===== config.mk =====
export PLATFORM = ihp-sg13g2
export DESIGN_NAME = mem_lsu_seq
export DESIGN_NICKNAME = d
export VERILOG_FILES = /design/src/rtl/mem_lsu_seq_pkg.sv /design/src/rtl/lsu_prio_enc.sv /design/src/rtl/mem_lsu_seq.sv
export SDC_FILE = /design/constraint.sdc
export NUM_CORES = 1
export LEC_CHECK = 0
export ABC_AREA = 0
export BUFFER_PORTS_ARGS = -buffer_cell sg13g2_buf_2
export CAP_MARGIN = 20
export CORE_UTILIZATION = 60
export CTS_CLUSTER_DIAMETER = 60
export DETAILED_ROUTE_END_ITERATION = 8
export HOLD_SLACK_MARGIN = 0.03
export PLACE_DENSITY = 0.84
export SETUP_SLACK_MARGIN = 0.2
export SLEW_MARGIN = 40
export SYNTH_ARGS = -nofsm -noshare
export SYNTH_HDL_FRONTEND = slang
export SYNTH_SLANG_ARGS = --single-unit

===== constraint.sdc =====
create_clock -name clk_i -period 7.3 [get_ports clk_i]
set_input_delay 1.46 -clock clk_i [delete_from_list [all_inputs] [get_ports clk_i]]
set_output_delay 1.46 -clock clk_i [all_outputs]
set_load 0.02 [all_outputs]

===== src/rtl/mem_lsu_seq_pkg.sv =====
// Shared decode constants, FSM state type and instruction-class helpers for the memory-stage LSU.
package mem_lsu_seq_pkg;

   typedef enum logic [2:0] {
      StIdle,
      StXfer,
      StSwb,
      StMulti,
      StMwb
   } lsu_state_e;

   localparam int unsigned InsnP = 24;
   localparam int unsigned InsnU = 23;
   localparam int unsigned InsnB = 22;
   localparam int unsigned InsnW = 21;
   localparam int unsigned InsnL = 20;
   localparam int unsigned InsnRn = 16;
   localparam int unsigned InsnRd = 12;

   localparam logic [1:0] LdrStrPat = 2'b01;
   localparam logic [2:0] LdmStmPat = 3'b100;

   function automatic logic is_ldrstr(input logic [31:0] insn);
      return insn[27:26] == LdrStrPat;
   endfunction

   function automatic logic is_ldmstm(input logic [31:0] insn);
      return insn[27:25] == LdmStmPat;
   endfunction

endpackage


===== src/rtl/lsu_prio_enc.sv =====
// Lowest-set-bit priority encoder for the block-transfer register list.
module lsu_prio_enc #(
   parameter int unsigned NREG = 16,
   parameter int unsigned RW   = $clog2(NREG)
) (
   input  logic [NREG-1:0] list_i,
   output logic [RW-1:0]   idx_o,
   output logic [NREG-1:0] clr_o,
   output logic            vld_o
);

   // Scan from the top so the last hit is the lowest index.
   always_comb begin
      idx_o = '0;
      clr_o = '0;
      for (int i = NREG - 1; i >= 0; i--) begin
         if (list_i[i]) begin
            idx_o    = RW'(i);
            clr_o    = '0;
            clr_o[i] = 1'b1;
         end
      end
   end

   assign vld_o = |list_i;

endmodule


===== src/rtl/mem_lsu_seq.sv =====
// Memory-stage load/store unit: single LDR/STR and LDM/STM block transfers over a shared bus,
// with one regfile read port for store data and one registered writeback port.
module mem_lsu_seq
   import mem_lsu_seq_pkg::*;
#(
   parameter int unsigned DW   = 32,
   parameter int unsigned AW   = 32,
   parameter int unsigned NREG = 16,
   parameter int unsigned RW   = $clog2(NREG)
) (
   input  logic              clk_i,
   input  logic              rst_i,
   output logic [AW-1:0]     busaddr_o,
   output logic              rd_req_o,
   output logic              wr_req_o,
   output logic [DW/8-1:0]   wr_be_o,
   output logic [DW-1:0]     wr_data_o,
   input  logic              rw_wait_i,
   input  logic [DW-1:0]     rd_data_i,
   output logic [RW-1:0]     st_read_o,
   input  logic [DW-1:0]     st_data_i,
   input  logic              inbubble_i,
   input  logic [31:0]       pc_i,
   input  logic [31:0]       insn_i,
   input  logic [AW-1:0]     op0_i,
   input  logic [AW-1:0]     op1_i,
   input  logic              write_reg_i,
   input  logic [RW-1:0]     write_num_i,
   input  logic [DW-1:0]     write_data_i,
   output logic              outstall_o,
   output logic              outbubble_o,
   output logic [31:0]       outpc_o,
   output logic [31:0]       outinsn_o,
   output logic              out_write_reg_o,
   output logic [RW-1:0]     out_write_num_o,
   output logic [DW-1:0]     out_write_data_o
);

   localparam int unsigned NB = DW / 8;
   localparam int unsigned LB = $clog2(NB);

   function automatic logic [RW:0] popcnt(input logic [NREG-1:0] v);
      logic [RW:0] c;
      c = '0;
      for (int i = 0; i < NREG; i++) begin
         c = c + {{RW{1'b0}}, v[i]};
      end
      return c;
   endfunction

   lsu_state_e      state_q, state_d;
   logic [NREG-1:0] list_q, list_d;
   logic [AW-1:0]   addr_q, addr_d;
   logic            outbubble_q, outbubble_d;
   logic            wb_q, wb_d;
   logic [RW-1:0]   wb_num_q, wb_num_d;
   logic [DW-1:0]   wb_data_q, wb_data_d;
   logic [31:0]     outpc_q, outinsn_q;

   logic            is_single, is_block;
   logic            bit_p, bit_u, bit_b, bit_w, bit_l;
   logic [RW-1:0]   rd, rn;
   logic [NREG-1:0] list_in, cur_list, cur_clr, list_rest;
   logic [RW-1:0]   cur_idx;
   logic            cur_vld;
   logic [AW-1:0]   ea, saddr, span, blk_start, blk_wb, cur_addr;
   logic [LB-1:0]   lane;
   logic [DW-1:0]   rot, ld_val;
   logic            single_act, block_act, last_c;
   logic            unused_insn;

   assign is_single = !inbubble_i && is_ldrstr(insn_i);
   assign is_block  = !inbubble_i && is_ldmstm(insn_i);
   assign bit_p     = insn_i[InsnP];
   assign bit_u     = insn_i[InsnU];
   assign bit_b     = insn_i[InsnB];
   assign bit_w     = insn_i[InsnW];
   assign bit_l     = insn_i[InsnL];
   assign rd        = insn_i[InsnRd +: RW];
   assign rn        = insn_i[InsnRn +: RW];
   assign list_in   = insn_i[NREG-1:0];
   assign unused_insn = ^insn_i[31:28];

   assign ea    = bit_u ? op0_i + op1_i : op0_i - op1_i;
   assign saddr = bit_p ? ea : op0_i;
   assign lane  = saddr[LB-1:0];
   assign span  = AW'(popcnt(list_in)) << LB;
   assign blk_wb = bit_u ? op0_i + span : op0_i - span;

   always_comb begin
      case ({bit_p, bit_u})
         2'b01:   blk_start = op0_i;
         2'b11:   blk_start = op0_i + AW'(NB);
         2'b00:   blk_start = op0_i - span + AW'(NB);
         default: blk_start = op0_i - span;
      endcase
   end

   // Later beats come from the latched list/address; the entry beat comes straight from the inputs.
   assign cur_list = (state_q == StMulti) ? list_q : list_in;
   assign cur_addr = (state_q == StMulti) ? addr_q : blk_start;

   lsu_prio_enc #(
      .NREG (NREG),
      .RW   (RW)
   ) u_prio_enc (
      .list_i (cur_list),
      .idx_o  (cur_idx),
      .clr_o  (cur_clr),
      .vld_o  (cur_vld)
   );

   assign list_rest = cur_list & ~cur_clr;

   always_comb begin
      logic [LB-1:0] src;
      rot = '0;
      src = '0;
      for (int i = 0; i < NB; i++) begin
         src = LB'(i) + lane;
         rot[8*i +: 8] = rd_data_i[8*src +: 8];
      end
   end

   assign ld_val = bit_b ? {{(DW-8){1'b0}}, rot[7:0]} : rot;

   assign single_act = (state_q == StXfer) || (state_q == StIdle && is_single);
   assign block_act  = (state_q == StMulti) || (state_q == StIdle && is_block && cur_vld);

   always_comb begin
      busaddr_o = '0;
      rd_req_o  = 1'b0;
      wr_req_o  = 1'b0;
      wr_be_o   = '0;
      wr_data_o = '0;
      st_read_o = '0;
      if (single_act) begin
         busaddr_o = {saddr[AW-1:LB], {LB{1'b0}}};
         rd_req_o  = bit_l;
         wr_req_o  = !bit_l;
         if (!bit_l) begin
            st_read_o = rd;
            if (bit_b) begin
               wr_data_o = {NB{st_data_i[7:0]}};
               wr_be_o   = NB'(1) << lane;
            end else begin
               wr_data_o = st_data_i;
               wr_be_o   = '1;
            end
         end
      end else if (block_act) begin
         busaddr_o = {cur_addr[AW-1:LB], {LB{1'b0}}};
         rd_req_o  = bit_l;
         wr_req_o  = !bit_l;
         if (!bit_l) begin
            st_read_o = cur_idx;
            wr_data_o = st_data_i;
            wr_be_o   = '1;
         end
      end
   end

   always_comb begin
      state_d     = state_q;
      list_d      = list_q;
      addr_d      = addr_q;
      outbubble_d = 1'b1;
      wb_d        = 1'b0;
      wb_num_d    = wb_num_q;
      wb_data_d   = wb_data_q;
      outstall_o  = 1'b0;
      last_c      = 1'b0;
      if (single_act) begin
         if (rw_wait_i) begin
            outstall_o = 1'b1;
            state_d    = StXfer;
         end else begin
            if (bit_l) begin
               wb_d      = 1'b1;
               wb_num_d  = rd;
               wb_data_d = ld_val;
            end
            if (bit_w || !bit_p) begin
               outstall_o = 1'b1;
               state_d    = StSwb;
            end else begin
               last_c = 1'b1;
            end
         end
      end else if (block_act) begin
         if (state_q == StIdle) begin
            list_d = list_in;
            addr_d = blk_start;
         end
         if (rw_wait_i) begin
            outstall_o = 1'b1;
            state_d    = StMulti;
         end else begin
            if (bit_l) begin
               wb_d      = 1'b1;
               wb_num_d  = cur_idx;
               wb_data_d = rd_data_i;
            end
            list_d = list_rest;
            addr_d = cur_addr + AW'(NB);
            if (|list_rest) begin
               outstall_o = 1'b1;
               state_d    = StMulti;
            end else if (bit_w) begin
               outstall_o = 1'b1;
               state_d    = StMwb;
            end else begin
               last_c = 1'b1;
            end
         end
      end else begin
         unique case (state_q)
            StSwb: begin
               last_c = 1'b1;
               // A load into the base register keeps the loaded value.
               if (!(bit_l && rd == rn)) begin
                  wb_d      = 1'b1;
                  wb_num_d  = rn;
                  wb_data_d = DW'(ea);
               end
            end
            StMwb: begin
               last_c = 1'b1;
               if (!(bit_l && list_in[rn])) begin
                  wb_d      = 1'b1;
                  wb_num_d  = rn;
                  wb_data_d = DW'(blk_wb);
               end
            end
            default: begin
               if (is_block) begin
                  last_c = 1'b1;
                  if (bit_w) begin
                     wb_d      = 1'b1;
                     wb_num_d  = rn;
                     wb_data_d = DW'(blk_wb);
                  end
               end else begin
                  wb_d        = write_reg_i;
                  wb_num_d    = write_num_i;
                  wb_data_d   = write_data_i;
                  outbubble_d = inbubble_i;
               end
            end
         endcase
      end
      if (last_c) begin
         outbubble_d = 1'b0;
         state_d     = StIdle;
      end
   end

   always_ff @(posedge clk_i or posedge rst_i) begin
      if (rst_i) begin
         state_q     <= StIdle;
         list_q      <= '0;
         addr_q      <= '0;
         outbubble_q <= 1'b1;
         wb_q        <= 1'b0;
         wb_num_q    <= '0;
         wb_data_q   <= '0;
         outpc_q     <= '0;
         outinsn_q   <= '0;
      end else begin
         state_q     <= state_d;
         list_q      <= list_d;
         addr_q      <= addr_d;
         outbubble_q <= outbubble_d;
         wb_q        <= wb_d;
         wb_num_q    <= wb_num_d;
         wb_data_q   <= wb_data_d;
         outpc_q     <= pc_i;
         outinsn_q   <= insn_i;
      end
   end

   assign outbubble_o      = outbubble_q;
   assign outpc_o          = outpc_q;
   assign outinsn_o        = outinsn_q;
   assign out_write_reg_o  = wb_q;
   assign out_write_num_o  = wb_num_q;
   assign out_write_data_o = wb_data_q;

endmodule


Yosys cells after proc, flatten, opt, wreduce, memory -nomap -nowiden
Index checks and enable logic that the tools add are counted.
{"block": "word_totals", "ff_bits": 153, "output_inout_bits": 177}
{"block": "classes", "n_addsub": 25, "order_cmp": 1, "eq_ne": 18, "shift": 5, "muxes": 124, "bitwise": 3, "n_reduce_logical": 23}
{"operator": "$mux W32", "n": 24}
{"operator": "$mux W16", "n": 19}
{"operator": "$mux W4", "n": 35}
{"operator": "$shiftx A32 B6 Y8", "n": 4}
{"operator": "$add A32 B3 Y32 const B", "n": 3}
{"operator": "$pmux W32 S3", "n": 1}
{"operator": "$pmux W32 S2", "n": 1}
{"operator": "$add A5 B1 Y5", "n": 11}
{"operator": "$mux W1", "n": 33}
{"operator": "$add A32 B32 Y32", "n": 1}
{"operator": "$add A32 B7 Y32", "n": 1}
{"operator": "$reduce_or A16 Y1", "n": 2}
{"operator": "$sub A32 B32 Y32", "n": 1}
{"operator": "$sub A32 B7 Y32", "n": 1}
{"operator": "$mux W3", "n": 8}
{"operator": "$and A16 B16 Y16", "n": 1}
{"operator": "$not A16 Y16", "n": 1}
{"operator": "$ne A2 B2 Y1 const B", "n": 4}
{"operator": "$ne A4 B4 Y1 const B", "n": 2}
{"operator": "$pmux W4 S2", "n": 1}
{"operator": "$logic_and A1 B1 Y1", "n": 7}
{"operator": "$reduce_and A7 Y1", "n": 1}
{"operator": "$eq A3 B2 Y1 const B", "n": 2}
{"operator": "$eq A3 B3 Y1 const B", "n": 2}
{"operator": "26 further kinds", "n": 33}

Longest topological paths before layout
Gate-level depths: netlist (run 1).
{"block": "depth", "depth_word": 27, "ltp_mapped": 37}

Hierarchy
A second synthesis (run 1) with hierarchy kept.
{"block": "unflattened", "hier_cells": 2921, "hier_area_um2": 34964.4}
{"module": "mem_lsu_seq", "instances": 1, "cells_per_inst": 2862, "area_per_inst_um2": 34418.3, "seq_area_each_um2": 7397.3}
{"module": "lsu_prio_enc", "instances": 1, "cells_per_inst": 59, "area_per_inst_um2": 546.1, "seq_area_each_um2": 0.0}

Least setup slack after synthesis (run 1)
OpenSTA, ideal clock, no wires.
{"block": "synth_timing", "kind": "input-to-output", "startpoint": "input port insn_i[11]", "endpoint": "output port busaddr_o[29]", "arrival_ns": 5.002, "slack_ns": 0.838, "path_stages": 31, "n_path_buf": 10, "cell_sequence": "buf_8 xnor2_1 xnor2_1 xnor2_1 nand3b_1 buf_8 a21o_1 a21oi_1 a221oi_1 xor2_1 buf_8 a21o_1 buf_4 a21o_1 a221oi_1 buf_4 buf_16 nor3_2 a21o_1 buf_2 a221oi_1 buf_2 nand4_1 buf_4 buf_4 nor3_1 nor2_1 xor2_1 o21ai_1 a22oi_1 inv_1"}
{"block": "synth_via", "elab_chain_len": 11, "elab_cells_between_ends": 15}
{"item": "start: declaration", "line": "mem_lsu_seq.sv:24", "text": "input logic [31:0] insn_i,"}
{"item": "$add A5 B1 Y5 (5 in a row)", "line": "mem_lsu_seq.sv:46", "text": "c = c + {{RW{1'b0}}, v[i]};"}
{"item": "$sub A32 B7 Y32", "line": "mem_lsu_seq.sv:94, mem_lsu_seq.sv:95"}
{"item": "$add A32 B3 Y32", "line": "mem_lsu_seq.sv:94", "text": "2'b00: blk_start = op0_i - span + AW'(NB);"}
{"item": "$pmux W32 S3", "line": "mem_lsu_seq.sv:91", "text": "case ({bit_p, bit_u})"}
{"item": "$mux W32", "line": "mem_lsu_seq.sv:101", "text": "assign cur_addr = (state_q == StMulti) ? addr_q : blk_start;"}
{"item": "$mux W32 *", "line": "mem_lsu_seq.sv:151", "text": "end else if (block_act) begin"}
{"item": "$mux W32 *", "line": "mem_lsu_seq.sv:137", "text": "if (single_act) begin"}
{"item": "end: declaration", "line": "mem_lsu_seq.sv:13", "text": "output logic [AW-1:0] busaddr_o,"}
Mark *: on every way between the ends. The rest lies on a longest branch, timed or not.

Worst setup path after layout (run 1)
{"block": "layout_timing", "startpoint": "input port insn_i[15]", "endpoint": "output port busaddr_o[24]"}
{"block": "layout_via", "elab_chain_len": 7, "elab_cells_between_ends": 11}
{"item": "$add A5 B1 Y5", "line": "mem_lsu_seq.sv:46"}
{"item": "$sub A32 B7 Y32", "line": "mem_lsu_seq.sv:94, mem_lsu_seq.sv:95"}
{"item": "$add A32 B3 Y32", "line": "mem_lsu_seq.sv:94"}
{"item": "$pmux W32 S3", "line": "mem_lsu_seq.sv:91"}
{"item": "$mux W32", "line": "mem_lsu_seq.sv:101"}
{"item": "$mux W32 *", "line": "mem_lsu_seq.sv:151"}
{"item": "$mux W32 *", "line": "mem_lsu_seq.sv:137"}
Marked as above.

==> results of run 1 <==
==> area by class of cell <==
class,instances,area [um^2],share of cell area [%]
Multi-Input combinational cell,2282,24100,60.0
Sequential cell,151,7400,18.4
Timing Repair Buffer,777,6450,16.1
Clock buffer,49,1500,3.75
Inverter,114,640,1.60
Clock inverter,9,49.0,0.122
Tie cell,2,14.5,0.0361
==> per-layer routing <==
metal	track usage [%]	routed length (um)	share of wire [%]	up-vias
Metal2	41.9	47700	43	11300
Metal3	28.6	48300	44	2090
Metal4	2.17	13100	12	113
Metal5	0.103	872	0.79	-
Metal1	-	-	-	11300
==> worst max-delay path by stage <==
stage / startpoint / endpoint / slack (ps)
global placement: insn_i[11] / busaddr_o[18] / 240
global route: insn_i[13] / busaddr_o[23] / 110
floorplan: insn_i[11] / busaddr_o[29] / 840
CTS: op1_i[1] / busaddr_o[31] / 210
finish: insn_i[15] / busaddr_o[24] / 340
detailed placement: insn_i[13] / busaddr_o[18] / 30
==> power by group through the flow <==
stage | Clock, mW | Sequential [mW] | Combinational, mW
2_1_floorplan | 0 | 1.61 | 1.77
5_1_grt | 1.02 | 1.59 | 2.93
3_5_place_dp | 0 | 1.57 | 2.58
6_report | 0.965 | 1.57 | 2.72
4_1_cts | 0.972 | 1.57 | 2.60
3_3_place_gp | 0 | 1.57 | 2.50
==> synthesized netlist by cell type (23+ instances only) <==
master / count
mux2_1: 74
nand2b_1: 57
nand3_1: 98
a21o_1: 64
a22oi_1: 133
or2_1: 23
o21ai_1: 295
nor2b_1: 26
nor3_1: 89
xor2_1: 39
inv_1: 111
nor2_1: 311
a21oi_1: 280
buf_1: 328
nand4_1: 41
mux4_1: 36
nand2_1: 264
and2_1: 77
buf_2: 37
xnor2_1: 155
nor4_1: 48
dfrbpq_1: 151
a221oi_1: 84
==> cells by family after synthesis <==
| group | after synthesis |
|---|---|
| AND/OR/NAND/NOR | 1116 |
| AO/OA/AOI/OAI | 862 |
| buffers and inverters | 508 |
| XOR/XNOR | 194 |
| flip-flops | 151 |
| multiplexers | 110 |
| other | 1 |
==> state kept, by name, indices dropped and copies added, names as in the netlist <==
register and cells:
outbubble_o 1, out_write_data_o 32, outinsn_o 32, addr_q 30
out_write_reg_o 1, list_q 16, out_write_num_o 4, state_q 3
outpc_o 32
==> placed cells by master (no fill, tap or decap), types with 2 or more instances in the layout <==
master,n
a21o_1,64
mux4_1,36
xor2_1,39
or2_1,23
nand2_2,3
nand3b_1,16
nor4_2,9
nand3_1,98
xnor2_1,155
buf_8,33
nand2b_1,55
mux2_1,73
nor2_1,307
inv_1,120
or4_1,12
o21ai_1,295
and4_1,15
nor3_2,11
or3_1,12
nor3_1,83
a21oi_2,9
nand4_1,41
nor2_2,5
a221oi_1,84
nand2_1,263
dfrbpq_1,151
nand2b_2,2
buf_4,4
buf_16,16
and3_1,12
tielo,2
nor2b_1,26
a21oi_1,277
buf_2,431
a22oi_1,133
and2_1,77
buf_1,342
nor4_1,44
==> critical path: cells and delay by family <==
kind / cells / cell delay (ps)
AO/OA/AOI/OAI: 7 / 950
buffers and inverters: 10 / 1340
AND/OR/NAND/NOR: 11 / 1760
==> per-stage QoR <==
stage	setup slack, ps	power (mW)	cells	hold WS (ps)
final	343	5.26	3384	294
after global routing	110	5.54	3384	304
after CTS	207	5.14	3328	297
after detailed placement	27.3	4.15	3260	290
after global placement	244	4.07	3260	277
after floorplan	838	3.38	2943	262
==> what timing repair did <==
item / in CTS / in global routing
gates resized for setup: 1 / 31
setup endpoints to repair: 15 / 21
pin swaps: 9 / 31
setup buffers: 10 / 56
cloned: 0 / 0
==> qor.csv, run 1 <==
metric,value,unit
core area,57600,um^2
Reg2Reg Depth,20,
Layout Skew,38.1,ps
register area share after synthesis,21.0,%
reg2reg end,out_write_data_o[14],
Slew Limit Fails,0,
DR vias/cell,7.33,
Pleak,1330,nW
fmax,144,MHz
dpl hpwl,90.2,mm
pins over their fanout limit,1,
initial antenna violation count,0,
total CTS buffers,49,
clk buf depth,3,
CP Capture Type,output port,
hold-fix buffers at CTS,0,
I/O pins,410,
crit share post-route,95.3,%
CP max stage delay,390,ps
largest net degree at the start of global routing,17,
Worst Hold Path EP,list_q[1],
Max Cap Violations,0,
Hold Path Stages,2,
filler cell count,2890,
Final nets,3610,
post-synthesis compound-gate area fraction,24.9,%
global-route wire length before repair,161,mm
DRT Pass-1 Iters,6,
Final Util,69.7,%
failing checks,fanout limit,
Least-Margin Pin Slew,763,ps
Synth top area share,21.0,%
Synth area leader,dfrbpq_1,
WL/cell,32.5,um
Hold Fails Final Rpt,0,
Crit Reg-Reg Startpoint,state_q[1],
Worst Path Required,5840,ps
R2R Setup Slk,2260,ps
CP Max Fanout,8,
Sw Ratio,41.0,%
Cell Int Power,3.10,mW
CP Data Arrival Time,5500,ps
Sw Pwr,2.15,mW
WS Path Type,in -> out,
number of global-route vias before repair,22700,
final instance area,40200,um^2
CTS root buffer,buf_8,
row cnt,63,
antenna-violating nets left,0,
Syn Std Cell Area,35200,um^2
"most used cell, CP",buf_2,
Syn Area/Cell,12.0,um^2
Die W,277,um
Combinational Power Share,51.7,%
status,"complete, but fails checks",
Clock Latency Late Sink,400,ps
H-tree depth,5,
xor and xnor area share after synthesis,7.99,%
Clk pwr share,18.4,%
Netlist cell types,41,
Yosys warnings,1,
Starting Density,61.2,%
Synth Instances,2942,
Critical-path top delay cell,nor4_1,
minimum clock period,6960,ps
sequential power share,29.9,%
RSZ-0062 raised after global routing,true,
Routed WL,110,mm
TritonCTS clock tree,built,
GRT Total Usage,17.8,%
global placement routability congestion,0.661,
"top cells by area, synth","dfrbpq_1 21%, o21ai_1 7.6%, a21oi_1 7.2%",
clk sink count,151,
die footprint,76900,um^2
multiplexer share of the synthesized area,7.70,%
PortBufs,407,
largest family of logic cells by synthesized area,simple AND/OR/NAND/NOR gates,
DRC,0,
min-delay src,list_q[1],
Pwr Density,131,nW/um^2
Simple-Gate Fraction of Synth Area,27.4,%
"Setup violations, final",0,
via count,24800,
Setup TNS,0,ps
dpl cell area,37900,um^2
Synth Flop Type,dfrbpq_1,
antenna cells,0,
clock slew at reported path FFs,20,ps
Hold WC Path Type,reg -> reg,
area grow syn2layout,13.9,%
Slew headroom,69.6,%
share of post-route cells with drive strength above 1,15.6,%
register bit total from synthesis,151,
grt ovf,0,
VDD IR max,0.00343,V
Die Y,277,um
crit start category,input pin,
DR iter-0 viols,3102,
Well Taps,0,
No activity file was read; power rests on OpenSTA's default activity.
==> run 2, diff against run 1 <==
- ABC_AREA: 0 -> 1
- CORE_UTILIZATION: 60 -> 58
==> run 2 against run 1 <==
Effect of this change:
- the flow finishes with violations (fanout limit, setup timing)
- via count decreased by 13%
- sequential power barely moved
- sequential share of layout area rose by 1.9 points
- synthesized cell count decreased by 8.4%
- critical path type unchanged
- highest routed layer unchanged
==> qor.csv, run 2 <==
metric,value,unit,change
dpl cell area,32900,um^2,-13%
Worst Path Required,5840,ps,about the same
sequential power share,29.9,%,about the same
global-route wire length before repair,137,mm,-15%
CP max stage delay,180,ps,-210 ps
Synth area leader,dfrbpq_1,,
Well Taps,0,,unchanged
Sw Pwr,2.16,mW,+0.19%
Die Y,263,um,-5.3%
Clock Latency Late Sink,370,ps,-30 ps
Synth Flop Type,dfrbpq_1,,
Pleak,1120,nW,-16%
die footprint,69000,um^2,-10%
Metal4 WL,12.9,mm,-1.7%
CP Data Arrival Time,6190,ps,+690 ps
clock slew at reported path FFs,30,ps,about the same
Place WS,-77.1,ps,-104 ps
top cells by instance count after synthesis,"575 x nand2_1, 330 x o21ai_1, 304 x inv_1, 213 x a21oi_1, 200 x nor2_1",,
Layout Skew,12.9,ps,-25.3 ps
filler cell count,2547,,-12%
antenna-violating nets left,0,,unchanged
area of the multi-input gates,18600,um^2,-23%
Least-Margin Pin Slew,479,ps,-284 ps
RSZ-0062 raised after global routing,true,,
flip-flop and latch area,7400,um^2,unchanged
Synth top area share,24.6,%,+3.6 points
area grow syn2layout,21.1,%,
GR peak layer,Metal2,,
Setup TNS,-3600,ps,-3600 ps
number of global-route vias before repair,19100,,-16%
Buf/Inv on CP,35,,+25
"commonest non-fill, non-tap cell in the layout",nand2_1,,
Final nets,3613,,+0.083%
via count,21600,,-13%
"most used cell, CP",buf_1,,
CP Capture Type,output port,,
DR vias/cell,6.38,,-13%
Critical-path top delay cell,xor2_1,,
failing checks,"fanout limit, setup timing",,
Pwr Density,143,nW/um^2,+9.0%
dpl hpwl,77.2,mm,-14%
share of post-route cells with drive strength above 1,21.0,%,+5.4 points
Hold Fails Final Rpt,0,,unchanged
Slew headroom,80.9,%,+11 points
grt ovf,0,,unchanged
crit start category,input pin,,
Max Cap Violations,0,,unchanged
Clk pwr share,18.4,%,about the same
register bit total from synthesis,151,,unchanged
global placement routability congestion,0.564,,-15%
VDD IR max,0.00439,V,+28%
Metal4 Track Usage GR,2.95,%,+0.77 points
Routed WL,96.3,mm,-12%
PortBufs,407,,unchanged
"Setup violations, final",17,,+17
WL/cell,28.4,um,-13%
CP Max Fanout,3,,-5
DR iter-0 viols,2194,,-29%
row cnt,59,,-6.3%
Cell Int Power,3.04,mW,-2.0%
Slew Limit Fails,0,,unchanged
"count leader, synth",nand2_1,,
H-tree depth,5,,unchanged
Sw Ratio,41.5,%,+0.54 points
WS Path Type,in -> out,,
antenna cells,0,,unchanged
initial antenna violation count,0,,unchanged
total power draw,5.20,mW,-1.1%
register area share after synthesis,24.6,%,+3.6 points
GRT Total Usage,17.0,%,-0.86 points
status,"complete, but fails checks",,
PnR worst setup slack,-348,ps,-691 ps
"commonest cells after routing, fill and taps aside","541 x nand2_1, 416 x buf_2, 395 x buf_1",,
Die W,263,um,-5.3%
routed wl Metal3,41.1,mm,-15%
Metal2 Wirelength,41.9,mm,-12%
final instance area,36400,um^2,-9.3%
Hold Path Stages,2,,unchanged
I/O pins,410,,unchanged
largest net degree at the start of global routing,17,,unchanged
hold-fix buffers at CTS,0,,unchanged
CTS root buffer,buf_8,,
DRC,0,,unchanged
hold_ws,289,ps,-4.50 ps
fmax,131,MHz,-9.0%
Synth Instances,2695,,-8.4%
Starting Density,59.4,%,-1.7 points
clk buf depth,3,,unchanged
Critical Path Stages,58,,+110%
TritonCTS clock tree,built,,
"top cells by area, synth","dfrbpq_1 25%, nand2_1 14%, o21ai_1 10%",,
Reg2Reg Depth,25,,+25%
Top delay family on crit path,buffers and inverters,,
Syn Area/Cell,11.2,um^2,-6.8%
Metal2 usage in global routing,40.1,%,-1.8 points
DRT Pass-1 Iters,6,,unchanged
crit share post-route,105,%,+9.5 points
core area,50600,um^2,-12%
minimum clock period,7650,ps,+691 ps
Combinational Power Share,51.7,%,about the same
pins over their fanout limit,1,,unchanged
Syn Std Cell Area,30100,um^2,-15%
total CTS buffers,49,,unchanged
clk sink count,151,,unchanged
Yosys warnings,1,,unchanged
Metal3 global-route usage,26.4,%,-2.2 points
Hold WC Path Type,reg -> reg,,
Netlist cell types,36,,-12%
run 2: cell count changes after synthesis, sizes merged, moves of 81 or more:
cell,before,now
nand2,266,660
inv,114,332
buf,394,189
a22oi,133,43
nor2,312,222
nand3,98,179
run 2: final timing paths:
check | startpoint | to | slack [ps]
max | op1_i[0] | busaddr_o[12] | -350
min | out_write_data_o[1] | out_write_data_o[1] | 290
max reg2reg | state_q[1] | out_write_data_o[12] | 3330
min reg2reg | out_write_data_o[1] | out_write_data_o[1] | 290
max in group asynchronous | rst_i | out_write_data_o[13] | 4430
min in group asynchronous | rst_i | outpc_o[17] | 1430
run 2: power by group through the flow:
stage	sequential (mW)	clock, mW	combinational, mW
floorplan	1.61	0	1.64
global placement	1.55	0	2.39
detailed placement	1.56	0	2.45
CTS	1.55	0.956	2.49
global route	1.57	0.998	2.88
finish	1.55	0.959	2.69
run 2: cells by family (layout without fill, tap and decap cells):
logic type,after synthesis,in the layout,share of synthesized area (%)
buf+inv,521,1212,14.5
simple gates,1248,1248,34.3
compound gates,667,667,21.4
flops,151,151,24.6
other cells,1,2,0.0241
mux,4,4,0.241
xor+xnor,103,103,4.97
run 2: layout make-up:
cell class	instances	share of cell area [%]
Sequential cell	151	20.3
Clock inverter	9	0.134
Timing Repair Buffer	822	19.0
Multi-Input combinational cell	2022	51.1
Clock buffer	49	4.13
Inverter	332	5.32
Tie cell	2	0.0398
run 2: stage by stage:
stage          instances  util [%]
6_report            3387      72.0
5_1_grt             3387      72.0
4_1_cts             3262      69.2
3_5_place_dp        3135      65.1
3_3_place_gp        3135      65.1
2_1_floorplan       2696         -
run 2: layer usage:
metal   part of all wire [%]  vias to the layer above
Metal1                     -                    10100
Metal2                    44                     9595
Metal3                    43                     1792
Metal4                    13                       65
Metal5                  0.44                        -
run 2: worst reg2reg max path, stage by stage, from the launching register on:
cell and delay (ps):
dfrbpq_1 200, nor2b_1 90, nand2_1 110, buf_1 190, buf_1 190, nand2_1 90, o21ai_1 100, nand2_1 130
inv_1 70, nand2_1 80, nor2_1 90, nand2_1 110, nor2_1 170, nand2_1 120, nand4_1 60, nand2_1 100
buf_1 210, nor2_1 390, inv_1 190, o21ai_1 140, nand2_1 250, buf_1 190, buf_1 160, buf_1 160
buf_1 150, a22oi_1 110
run 2: what timing repair did:
action / in CTS / in global routing
setup buffers: 69 / 125
gates cloned: 0 / 0
pin swaps: 8 / 72
resized for setup: 12 / 90
setup endpoints to repair: 6 / 30
==> run 3, diff against run 2 <==
- CORE_ASPECT_RATIO: not set -> 2
==> run 3 against run 2 <==
Effect of this change:
- the run still ends with fanout limit, setup timing unresolved
- worst setup slack worse by 390 ps
- clock power is 40% higher
- sequential power hardly changed
- first-iteration DRC count is 21% higher
- total power is 8.2% higher
- global-route usage is 1.1 points higher
- largest cell class unchanged
- largest power group unchanged
==> qor.csv, run 3 (synthesis results as in run 2) <==
metric,value,unit,change
Die Y,357,um,+36%
clock slew at reported path FFs,20,ps,about the same
number of global-route vias before repair,19200,,+0.87%
TritonCTS clock tree,built,,
DR iter-0 viols,2659,,+21%
VDD IR max,0.00399,V,-9.1%
PnR worst setup slack,-738,ps,-390 ps
CP max stage delay,180,ps,about the same
R2R Setup Slk,2990,ps,-340 ps
Cell Int Power,3.39,mW,+12%
DRT Pass-1 Iters,6,,unchanged
DRC,0,,unchanged
row cnt,84,,+42%
Die W,196,um,-25%
Pleak,1140,nW,+1.5%
failing checks,"fanout limit, setup timing",,
I/O pins,410,,unchanged
CTS root buffer,buf_16,,
WS Path Type,in -> reg,,
Place WS,-72.6,ps,+4.45 ps
CP Max Fanout,5,,+2
Well Taps,0,,unchanged
die footprint,70000,um^2,+1.4%
fmax,124,MHz,-4.9%
antenna cells,0,,unchanged
pins over their fanout limit,1,,unchanged
clk sink count,151,,unchanged
minimum clock period,8040,ps,+390 ps
final instance area,37100,um^2,+1.9%
via count,22400,,+3.9%
DP Cell Count,3136,,+0.032%
H-tree depth,5,,unchanged
"commonest cells after routing, fill and taps aside","539 x nand2_1, 430 x buf_2, 358 x buf_1",,
status,"complete, but fails checks",,
Max Cap Violations,0,,unchanged
total CTS buffers,49,,unchanged
dpl hpwl,79.4,mm,+2.9%
RSZ-0062 raised after global routing,true,,
Slew Limit Fails,0,,unchanged
crit share post-route,110,%,+5.3 points
Clock Latency Late Sink,310,ps,-60 ps
"commonest non-fill, non-tap cell in the layout",nand2_1,,
DR vias/cell,6.66,,+4.4%
min-delay src,out_write_data_o[0],,
"most used cell, CP",nand2_2,,
Layout Skew,17.6,ps,+4.72 ps
Pwr Density,151,nW/um^2,+6.2%
Slew headroom,68.6,%,-12 points
crit start category,input pin,,
Crit Reg-Reg Startpoint,state_q[1],,
global-route wire length before repair,143,mm,+4.7%
Setup TNS,-3250,ps,+357 ps
CP Capture Type,flop,,
CP Data Arrival Time,8210,ps,+2020 ps
core area,50900,um^2,+0.53%
clk buf depth,3,,unchanged
Critical-path top delay cell,nand3_1,,
Starting Density,59.1,%,-0.32 points
hold-fix buffers at CTS,0,,unchanged
Reg2Reg Depth,26,,+4.0%
largest net degree at the start of global routing,17,,unchanged
Hold Fails Final Rpt,0,,unchanged
Final nets,3597,,-0.44%
area grow syn2layout,23.4,%,
WL/cell,29.9,um,+5.3%
global placement routability congestion,0.680,,+21%
Hold Path Stages,2,,unchanged
PortBufs,407,,unchanged
Clk pwr share,23.8,%,+5.4 points
Sw Pwr,2.23,mW,+3.2%
GRT Total Usage,18.1,%,+1.1 points
Sw Ratio,39.6,%,-1.9 points
Least-Margin Pin Slew,788,ps,+309 ps
dpl cell area,33000,um^2,about the same
reg2reg end,out_write_data_o[31],,
initial antenna violation count,0,,unchanged
sequential power share,27.7,%,-2.2 points
"Setup violations, final",10,,-7
final cell count without fillers,3371,,-0.47%
Combinational Power Share,48.5,%,-3.2 points
grt ovf,0,,unchanged
Hold WC Path Type,reg -> reg,,
Worst Hold Path EP,out_write_data_o[0],,
antenna-violating nets left,0,,unchanged
Worst Path Required,7470,ps,+1630 ps
share of post-route cells with drive strength above 1,21.6,%,+0.60 points
total power draw,5.62,mW,+8.2%
Routed WL,101,mm,+4.8%
-- run 3: changes by cell type in the layout (fill, tap and decap cells not counted), moves of 3 or more --
cell	delta
a21oi_2	-4
buf_1	-37
buf_8	-30
buf_16	+33
buf_4	+4
a21oi_1	+4
buf_2	+14
nor2_1	-3
nor2_2	+3
-- run 3: worst max-delay path, delay by kind of cell --
family | cells | cell delay (ps)
compound gates | 1 | 100
simple gates | 42 | 3630
buf+inv | 39 | 2980
-- run 3: worst max path at each step --
stage	depth (start not counted)	from	slack, ps	to
floorplan	46	insn_i[5]	530	busaddr_o[31]
global placement	43	insn_i[5]	90	busaddr_o[31]
detailed placement	50	op1_i[1]	-70	busaddr_o[30]
CTS	48	insn_i[1]	80	busaddr_o[31]
global route	78	insn_i[0]	-1000	addr_q[31]
finish	82	insn_i[0]	-740	addr_q[31]
-- run 3: timing repair --
item,4_1_cts,5_1_grt
endpoints found under the setup margin,6,23
setup buffers,111,66
resized for setup,40,82
pin swaps,53,74
-- run 3: layout make-up --
| type | instances | area (um^2) |
|---|---|---|
| Timing Repair Buffer | 806 | 6910 |
| Tie cell | 2 | 14.5 |
| Multi-Input combinational cell | 2022 | 18600 |
| Clock buffer | 49 | 2220 |
| Inverter | 332 | 1940 |
| Sequential cell | 151 | 7400 |
| Fill cell | 2434 | 13800 |
| Clock inverter | 9 | 49.0 |
-- run 3: routing by layer --
metal	share of wire [%]	wire, um	track usage, %	vias up
Metal1	-	-	-	10100
Metal2	42	42600	45.7	10000
Metal3	37	36900	22.6	2228
Metal4	21	21200	7.60	56
Metal5	0.19	189	0	-
-- run 3: per-stage QoR --
step                utilization [%]  hold WS (ps)
floorplan                         -           267
global placement               64.7           280
detailed placement             64.7           281
global route                   72.9           306
CTS                            71.3           288
finish                         72.9           286
-- run 3: power by group through the flow --
stage | sequential (mW) | clock, mW | combinational [mW]
after floorplan | 1.61 | 0 | 1.64
after global placement | 1.55 | 0 | 2.38
after detailed placement | 1.56 | 0 | 2.43
after CTS | 1.55 | 1.34 | 2.53
after global routing | 1.57 | 1.38 | 2.93
final | 1.55 | 1.34 | 2.73
